`src/rtl/oam_dma_arbiter.sv`:
```
// OAM DMA sequencer and CPU/DMA arbiter for the SM83 main bus, OAM RAM and IO/HRAM block.
// Optional feature macro: OAM_DMA_ECHO_REMAP_EN (fold echo-RAM source pages E0-FF onto C0-DF).
module oam_dma_arbiter #(
    parameter logic [15:0] DMA_REG_ADDR = 16'hFF46,
    parameter logic [15:0] OAM_BASE     = 16'hFE00,
    parameter int          XFER_LEN     = 160,
    parameter int          START_DELAY  = 1
) (
    input  logic        clk,
    input  logic        rst_n,
    input  logic [15:0] cpu_addr,
    input  logic [7:0]  cpu_wdata,
    input  logic        cpu_we,
    input  logic        cpu_re,
    output logic [7:0]  cpu_rdata,
    output logic [15:0] bus_addr,
    output logic [7:0]  bus_wdata,
    output logic        bus_we,
    output logic        bus_re,
    input  logic [7:0]  bus_rdata,
    output logic [7:0]  oam_addr,
    output logic [7:0]  oam_wdata,
    output logic        oam_we,
    input  logic [7:0]  oam_rdata,
    output logic        io_we,
    output logic        io_re,
    input  logic [7:0]  io_rdata,
    output logic        dma_active
);
    localparam logic [15:0] START_CNT = 16'(START_DELAY - 1);
    localparam logic [7:0]  LAST_IDX  = 8'(XFER_LEN - 1);
    localparam logic [16:0] OAM_SPAN  = 17'(XFER_LEN);

    typedef enum logic [1:0] {
        ST_IDLE  = 2'd0,
        ST_START = 2'd1,
        ST_XFER  = 2'd2
    } state_t;

    state_t      state_r, state_s;
    logic [7:0]  src_r, src_s, idx_r, idx_s, bus_src_s;
    logic [15:0] cnt_r, cnt_s;
    logic [16:0] oam_off_s;
    logic        dma_active_r;
    logic        is_reg_s, is_iow_s, is_oam_s, is_main_s, reg_we_s, cpu_acc_s;

    assign is_reg_s  = (cpu_addr == DMA_REG_ADDR);
    assign is_iow_s  = (cpu_addr[15:8] == 8'hFF) && !is_reg_s;
    // Addresses below OAM_BASE borrow into bit 16, so one compare bounds both ends.
    assign oam_off_s = {1'b0, cpu_addr} - {1'b0, OAM_BASE};
    assign is_oam_s  = !is_reg_s && !is_iow_s && (oam_off_s < OAM_SPAN);
    assign is_main_s = !is_reg_s && !is_iow_s && !is_oam_s;
    assign reg_we_s  = cpu_we && is_reg_s;
    assign cpu_acc_s = cpu_we || cpu_re;
    assign dma_active = dma_active_r;

`ifdef OAM_DMA_ECHO_REMAP_EN
    assign bus_src_s = (src_r >= 8'hE0) ? (src_r - 8'h20) : src_r;
`else
    assign bus_src_s = src_r;
`endif

    // State, delay counter, byte index and latched source page.
    always_ff @(posedge clk or negedge rst_n) begin
        if (!rst_n) begin
            state_r      <= ST_IDLE;
            src_r        <= 8'h00;
            idx_r        <= 8'h00;
            cnt_r        <= 16'h0000;
            dma_active_r <= 1'b0;
        end else begin
            state_r      <= state_s;
            src_r        <= src_s;
            idx_r        <= idx_s;
            cnt_r        <= cnt_s;
            dma_active_r <= (state_s != ST_IDLE);
        end
    end

    // Next-state logic; a register write always (re)starts with a full delay.
    always_comb begin
        state_s = state_r;
        cnt_s   = cnt_r;
        idx_s   = idx_r;
        src_s   = src_r;
        if (reg_we_s) begin
            src_s   = cpu_wdata;
            state_s = ST_START;
            cnt_s   = START_CNT;
            idx_s   = 8'h00;
        end else begin
            case (state_r)
                ST_IDLE: begin
                    state_s = ST_IDLE;
                end
                ST_START: begin
                    if (cnt_r == 16'h0000) begin
                        state_s = ST_XFER;
                        idx_s   = 8'h00;
                    end else begin
                        cnt_s = cnt_r - 16'h0001;
                    end
                end
                ST_XFER: begin
                    if (idx_r == LAST_IDX) begin
                        state_s = ST_IDLE;
                    end else begin
                        idx_s = idx_r + 8'h01;
                    end
                end
                default: begin
                    state_s = ST_IDLE;
                end
            endcase
        end
    end

    // Route the CPU port or the DMA engine onto the bus, OAM and IO strobes.
    always_comb begin
        bus_addr  = cpu_addr;
        bus_wdata = cpu_wdata;
        bus_we    = 1'b0;
        bus_re    = 1'b0;
        oam_addr  = oam_off_s[7:0];
        oam_wdata = cpu_wdata;
        oam_we    = 1'b0;
        io_we     = 1'b0;
        io_re     = 1'b0;
        if (!rst_n) begin
            bus_we = 1'b0;
            oam_we = 1'b0;
        end else begin
            io_we = is_iow_s && cpu_we;
            io_re = is_iow_s && cpu_re;
            case (state_r)
                ST_IDLE: begin
                    bus_we = is_main_s && cpu_we;
                    bus_re = is_main_s && cpu_re;
                    oam_we = is_oam_s && cpu_we;
                end
                ST_XFER: begin
                    bus_addr  = {bus_src_s, idx_r};
                    bus_wdata = 8'h00;
                    bus_re    = 1'b1;
                    oam_addr  = idx_r;
                    oam_wdata = bus_rdata;
                    oam_we    = 1'b1;
                end
                default: begin
                    bus_we = 1'b0;
                    bus_re = 1'b0;
                end
            endcase
        end
    end

    // CPU read mux; blocked and unmapped accesses float to FF.
    always_comb begin
        cpu_rdata = 8'hFF;
        if (!cpu_acc_s) begin
            cpu_rdata = 8'hFF;
        end else if (is_reg_s) begin
            cpu_rdata = src_r;
        end else if (is_iow_s) begin
            cpu_rdata = io_rdata;
        end else if (state_r != ST_IDLE) begin
            cpu_rdata = 8'hFF;
        end else if (is_oam_s) begin
            cpu_rdata = oam_rdata;
        end else begin
            cpu_rdata = bus_rdata;
        end
    end
endmodule

```
`config.mk`:
```
export PLATFORM = asap7
export DESIGN_NAME = oam_dma_arbiter
export DESIGN_NICKNAME = d
export VERILOG_FILES = /design/src/rtl/oam_dma_arbiter.sv
export SDC_FILE = /design/constraint.sdc
export NUM_CORES = 1
export LEC_CHECK = 0
export ABC_CLOCK_PERIOD_IN_PS = 454
export BUFFER_PORTS_ARGS = -buffer_cell BUFx2_ASAP7_75t_R
export CORE_UTILIZATION = 56
export CORNER = BC
export CTS_CLUSTER_DIAMETER = 40
export DETAILED_ROUTE_END_ITERATION = 16
export PLACE_DENSITY = 0.87
export RECOVER_POWER = 100
export SYNTH_ARGS = -nofsm -noshare
export SYNTH_HDL_FRONTEND = slang
export SYNTH_SLANG_ARGS = --single-unit
```
`constraint.sdc`:
```
# times in ps, capacitances in fF
create_clock -name clk -period 454 [get_ports clk]
set_clock_uncertainty 20 [all_clocks]
set_input_delay 45.4 -clock clk [delete_from_list [all_inputs] [get_ports clk]]
set_output_delay 45.4 -clock clk [all_outputs]
set_load 10 [all_outputs]
```
==> qor.txt, run 1 <==
die area = 110 µm²
first-pass GRT wire length = 1.61 mm
Placeable Area = 70.5 µm²
Slew @ Worst Pin = 140 ps
Die Wd = 10.5 µm
GRT Overall Usage = 11.2%
R2R setup slack = 204 ps
Leakage = 0.0293 µW
initial DRC count = 107
mean post-synth cell area = 0.124 µm²
largest stage delay on the critical path = 58 ps
Fmax = 2.97 GHz
Post-synth ARST share = 100%
DR WL/cell = 1.95 µm
Detailed Routing Iterations Pass 1 = 2
clock root cell = BUFx2
number of nets in the layout = 513
max-cap viol count = 0
Post-DP Area = 49.6 µm²
cts hold-fix bufs = 2
yosys warns = 1
Synth Cell Area = 40.4 µm²
final setup vio count = 0
CP bufs+invs = 2
Setup crit end kind = primary output
Routed WL = 1.02 mm
largest net degree at the start of global routing = 38
Crit Reg-Reg Endpoint = cnt_r[4]$_DFFE_PN0P_
crit path max fanout = 24
Antenna Violating Nets Remaining = 0
Reg2Reg Depth = 5
H-tree levels = 2
most used cell, CP = AND2x2
Switching Share = 39.4%
setup bufs post-CTS = 0
initial core utilization = 57.3%
die height = 10.5 µm
n_diodes = 0
Slew Viols, Final = 0
DR vias = 3695
CTS-repair resized insts = 0
Setup TNS = 0 ps
P&R area growth vs syn = 25.6%
CTS tree = done
PwrDens = 4570 mW/mm²
Netlist cell types = 32
Setup crit start kind = flip-flop
Pint = 141 µW
crit path time final = 337 ps
synthesis-stage register bit count = 35
Skew-Pair Late Insertion Delay = 39 ps
Post-Synthesis Cells = 326
Slowest-stage cell, CP = DFFASRHQNx1
clock network power share = 32.5%
placement row count = 31
# port buffers = 105
Primary FF master, synth = DFFASRHQNx1
Sw Pwr = 91.4 µW
GPL Wtd Cong = 0.589
RSZ-0062 raised after global routing = no
worst hold path type = in2async
worst-path cell chain = INVx1 -> AND2x2 -> NAND2x1 -> AND2x2 -> AO21x1 -> BUFx2
worst r2r src = cnt_r[1]$_DFFE_PN0P_
Logic pwr share = 34.4%
CP Class = reg2out
CTS Buf Count = 5
buffer levels on the longest clock path = 2
clock sinks = 35
Ports = 106
number of global-route vias before repair = 3466
fin area = 50.8 µm²
Crit path required time = 389 ps
share of layout cells above drive strength 1 = 45.5%
total grt overflow = 0
commonest non-fill, non-tap cell in the layout = BUFx2
Fin. Hold Viols = 0
Peak VDD IR = 0.00128 V
CP top delay family = simple AND/OR/NAND/NOR gates
CP arrival = 272 ps
most frequent cells in the layout = BUFx2 (122), AND2x2 (56), INVx1 (36), AO21x1 (36)
Final period util = 74.2%
Reg power frac = 33.2%
outcome = complete, no violations
register area share after synthesis = 32.8%
M3 WL post-DR = 500 µm
DR WL M4 = 125 µm
clock-pin slew on the worst setup and hold paths = 22 ps
Residual DRC = 0
Worst slew margin = 56.4%
Detail Placement HPWL = 794 µm
Routed M2 length = 334 µm
vias per cell = 7.05
-- power groups by stage --
stage | logic [µW] | clock network (µW) | registers, µW
3_5_place_dp | 77.9 | 0 | 79.6
4_1_cts | 78.4 | 76.4 | 76.9
3_3_place_gp | 77.5 | 0 | 79.5
5_1_grt | 81.8 | 80.2 | 77.0
2_1_floorplan | 52.1 | 0 | 79.6
6_report | 79.7 | 75.4 | 77.0
-- logic make-up (layout without fill, tap and decap cells) --
kind of cell / Yosys count / in the layout / synth area share (%)
DFF: 35 / 35 / 32.8
xor gates and xnor gates: 8 / 8 / 3.17
other: 1 / 35 / 0.108
buffers and inverters: 58 / 160 / 8.73
AOI/OAI and AO/OA: 82 / 82 / 22.0
and+or+nand+nor: 142 / 142 / 33.2
-- metrics by stage --
step           util [%]  total power, µW  setup slack (ps)  std cells  hold slack (ps)
6_report           72.0              232               117        524             7.69
5_1_grt            72.0              239               109        524             4.33
4_1_cts            71.7              232               123        517           0.0456
3_5_place_dp       70.3              157               153        507             28.1
3_3_place_gp       70.3              157               155        507             28.2
2_1_floorplan         -              132               180        360             8.50
-- area by class of cell --
class | instances | area (µm²)
multi-input cells | 232 | 23.3
fillers | 409 | 19.8
flip-flops and latches | 35 | 13.3
repair buffers | 116 | 8.46
well taps | 62 | 1.81
inverters | 36 | 1.57
tie cells | 35 | 1.53
clock buffers | 8 | 0.787
-- flip-flops by register name, indices dropped and copies added, names as in the netlist --
signal / cells
state_r: 2
dma_active: 1
idx_r: 8
bus_src_s: 8
cnt_r: 16
-- worst max path at each step --
stage / startpoint / depth (start not counted) / end
after floorplan: state_r[1]$_DFF_PN0_ / 6 / oam_addr[6]
after global placement: rst_n / 5 / oam_addr[3]
after detailed placement: rst_n / 5 / oam_wdata[2]
after CTS: state_r[1]$_DFF_PN0_ / 6 / oam_wdata[2]
after global routing: state_r[1]$_DFF_PN0_ / 6 / oam_wdata[2]
final: state_r[1]$_DFF_PN0_ / 6 / oam_wdata[2]
-- layer usage --
metal  vias to the layer above  GRT usage [%]  share of wire [%]
M1                        1363              -                  -
M2                        1931           23.5                 33
M3                         322           22.5                 49
M4                          79           4.00                 12
M5                           0           4.74                6.0
M6                           0              0                  0
M7                           -              0                  0
-- synthesized netlist by cell type, types with 4 or more instances --
| master | instances | area (µm²) |
|---|---|---|
| AND2x2 | 56 | 4.90 |
| AO21x1 | 36 | 3.15 |
| INVx1 | 36 | 1.57 |
| DFFASRHQNx1 | 35 | 13.3 |
| NAND2x1 | 22 | 1.92 |
| OR4x1 | 18 | 1.84 |
| BUFx2 | 16 | 1.17 |
| AO221x1 | 13 | 1.90 |
| OA21x2 | 13 | 1.33 |
| AND3x1 | 12 | 1.05 |
| AND4x1 | 9 | 0.919 |
| NOR2x1 | 8 | 0.700 |
| AOI22x1 | 7 | 1.02 |
| OAI21x1 | 7 | 0.816 |
| XOR2x2 | 7 | 1.12 |
| OA211x2 | 4 | 0.467 |
| OR3x1 | 4 | 0.350 |
Power figures use the tool's default switching activity.
==> run 2: changes to the inputs <==
--- a/config.mk
+++ b/config.mk
@@ -5,13 +5,13 @@
 export SDC_FILE = /design/constraint.sdc
 export NUM_CORES = 1
 export LEC_CHECK = 0
-export ABC_CLOCK_PERIOD_IN_PS = 454
+export ABC_CLOCK_PERIOD_IN_PS = 300
 export BUFFER_PORTS_ARGS = -buffer_cell BUFx2_ASAP7_75t_R
-export CORE_UTILIZATION = 56
+export CORE_UTILIZATION = 47
 export CORNER = BC
 export CTS_CLUSTER_DIAMETER = 40
 export DETAILED_ROUTE_END_ITERATION = 16
-export PLACE_DENSITY = 0.87
+export PLACE_DENSITY = 0.78
 export RECOVER_POWER = 100
 export SYNTH_ARGS = -nofsm -noshare
 export SYNTH_HDL_FRONTEND = slang
==> constraint.sdc (replaced) <==
# times in ps, capacitances in fF
create_clock -name clk -period 300 [get_ports clk]
set_clock_uncertainty 20 [all_clocks]
set_input_delay 30 -clock clk [delete_from_list [all_inputs] [get_ports clk]]
set_output_delay 30 -clock clk [all_outputs]
set_load 10 [all_outputs]
==> run 2 against run 1 <==
  * Register-to-register slack worse by 150 ps
  * Global-route usage fell by 1.1 points
  * Combinational power up 56%
  * Critical endpoint is now oam_addr[7]
  * Largest cell class unchanged
  * Highest routed layer unchanged
==> qor.txt, run 2 (synthesis gave the netlist of run 1 again) <==
outcome = complete, no violations
Slew Viols, Final = 0 (unchanged)
clock root cell = BUFx2
clock-pin slew on the worst setup and hold paths = 25 ps (+2 ps)
Routed WL = 1.04 mm (+1.5%)
Detail Placement HPWL = 816 µm (+2.9%)
GRT Overall Usage = 10.1% (-1.1 points)
initial core utilization = 47.7% (-9.6 points)
most frequent cells in the layout = BUFx2 (136), AND2x2 (56), INVx1 (36), AO21x1 (36)
CTS Buf Count = 5 (unchanged)
CP arrival = 231 ps (-40 ps)
Switching Share = 39.5% (+0.18 points)
Fin. Hold Viols = 0 (unchanged)
Slew @ Worst Pin = 69.2 ps (-70.4 ps)
number of global-route vias before repair = 3529 (+1.8%)
Non-Filler Instances = 547 (+4.4%)
Setup TNS = 0 ps (unchanged)
crit path max fanout = 17 (-29%)
initial DRC count = 87 (-19%)
Die Wd = 11.3 µm (+7.4%)
Inst Count DP = 519 (+2.4%)
worst setup margin = 18.8 ps (-98.3 ps)
Reg power frac = 33.1% (about the same)
Detailed Routing Iterations Pass 1 = 3 (+1)
Logic pwr share = 35.3% (+0.9 points)
total grt overflow = 0 (unchanged)
GPL Wtd Cong = 0.580 (-1.5%)
Setup Slack @ Placement = 40.0 ps (-113 ps)
commonest non-fill, non-tap cell in the layout = BUFx2
placement row count = 34 (+9.7%)
Worst slew margin = 78.4% (+22 points)
first-pass GRT wire length = 1.65 mm (+2.2%)
CP top delay family = flip-flops
crit path time final = 281 ps
Residual DRC = 0 (unchanged)
n_diodes = 0 (unchanged)
CTS tree = done
largest net degree at the start of global routing = 22 (-42%)
DR WL/cell = 1.90 µm (-2.8%)
Sw Pwr = 139 µW (+52%)
Pint = 212 µW (+51%)
DR vias = 3716 (+0.57%)
max FFs per register = 16 (unchanged)
setup bufs post-CTS = 0 (unchanged)
buffer levels on the longest clock path = 2 (unchanged)
CP Class = reg2out
Crit path required time = 250 ps (-139 ps)
Fmax = 3.56 GHz
Final period util = 93.7%
number of nets in the layout = 530 (+3.3%)
PwrDens = 6720 mW/mm² (+47%)
vias per cell = 6.79 (-3.7%)
die area = 127 µm² (+15%)
# port buffers = 105 (unchanged)
Placeable Area = 84.8 µm² (+20%)
most used cell, CP = BUFx2
Antenna Violating Nets Remaining = 0 (unchanged)
clock network power share = 31.6% (-0.9 points)
worst hold path type = in2reg
Leakage = 0.0306 µW (+4.4%)
RSZ-0062 raised after global routing = no
worst-path cell chain = AND2x2 -> NAND2x2 -> BUFx2 -> AO21x1 -> BUFx2
die height = 11.3 µm (+7.4%)
share of layout cells above drive strength 1 = 47.6% (+2.1 points)
Skew-Pair Late Insertion Delay = 39 ps (about the same)
Setup crit end kind = primary output
largest stage delay on the critical path = 59 ps (about the same)
Peak VDD IR = 0.00186 V (+46%)
Setup crit start kind = flip-flop
Ports = 106 (unchanged)
Biggest register = cnt_r
H-tree levels = 2 (unchanged)
Slowest-stage cell, CP = DFFASRHQNx1
CP bufs+invs = 2 (unchanged)
P&R area growth vs syn = 29.4%
max-cap viol count = 0 (unchanged)
final setup vio count = 0 (unchanged)
clock sinks = 35 (unchanged)
## run 2: cell count changes in the layout (fill, tap and decap cells not counted), sizes merged
cell / change
BUF: +17
## run 2: path summary, 6_finish.rpt
path	start	to	depth (start not counted)	slack, ps
worst max register to register	cnt_r[1]$_DFFE_PN0P_	cnt_r[4]$_DFFE_PN0P_	5	49
worst min-delay path	cpu_we	cnt_r[7]$_DFFE_PN0P_	3	7
max in group asynchronous	rst_n	dma_active$_DFF_PN0_	4	214
worst min register to register	bus_src_s[6]$_DFFE_PN0P_	bus_src_s[6]$_DFFE_PN0P_	2	28
worst max-delay path	state_r[0]$_DFF_PN0_	oam_addr[7]	5	19
min in group asynchronous	rst_n	idx_r[4]$_DFFE_PN0P_	4	13
## run 2: tightest hold or removal path, stage by stage
cell and delay [ps]:
BUFx2 10, BUFx2 25, AOI22x1 10
## run 2: power groups by stage
stage | logic, µW | registers (µW) | clock network (µW)
after global placement | 118 | 120 | 0
after global routing | 127 | 116 | 117
final | 124 | 116 | 111
after CTS | 124 | 116 | 113
after detailed placement | 118 | 120 | 0
after floorplan | 78.8 | 120 | 0
## run 2: final cells by class
| type | count | area [µm²] |
|---|---|---|
| Clock buffer | 8 | 0.744 |
| Fill cell | 473 | 32.5 |
| Inverter | 36 | 1.57 |
| Multi-Input combinational cell | 232 | 23.4 |
| Sequential cell | 35 | 13.3 |
| Tap cell | 68 | 1.98 |
| Tie cell | 35 | 1.53 |
| Timing Repair Buffer | 133 | 9.81 |
## run 2: repair_timing
action / CTS / global route
gates resized for setup: 0 / 1
setup endpoints to repair: 0 / 16
endpoints found under the hold margin: 30 / 0
hold buffers: 20 / 0
## run 2: through the flow
step | cell area [µm²] | power (µW) | hold slack (ps) | util [%]
6_report | 52.3 | 351 | 6.55 | 61.7
5_1_grt | 52.3 | 361 | 3.79 | 61.7
4_1_cts | 52.5 | 353 | 3.65 | 62.0
3_5_place_dp | 50.3 | 239 | 15.1 | 59.4
3_3_place_gp | 50.3 | 238 | 14.9 | 59.4
2_1_floorplan | 41.9 | 199 | -6.90 | -
## run 2: layer usage
layer | wire (µm) | part of all wire (%) | vias up | global-route usage [%]
M7 | 0 | 0 | - | 0
M6 | 0 | 0 | 0 | 0
M5 | 64 | 6.2 | 0 | 4.16
M4 | 111 | 11 | 79 | 2.74
M3 | 496 | 48 | 268 | 19.9
M2 | 365 | 35 | 1972 | 22.5
M1 | - | - | 1397 | -
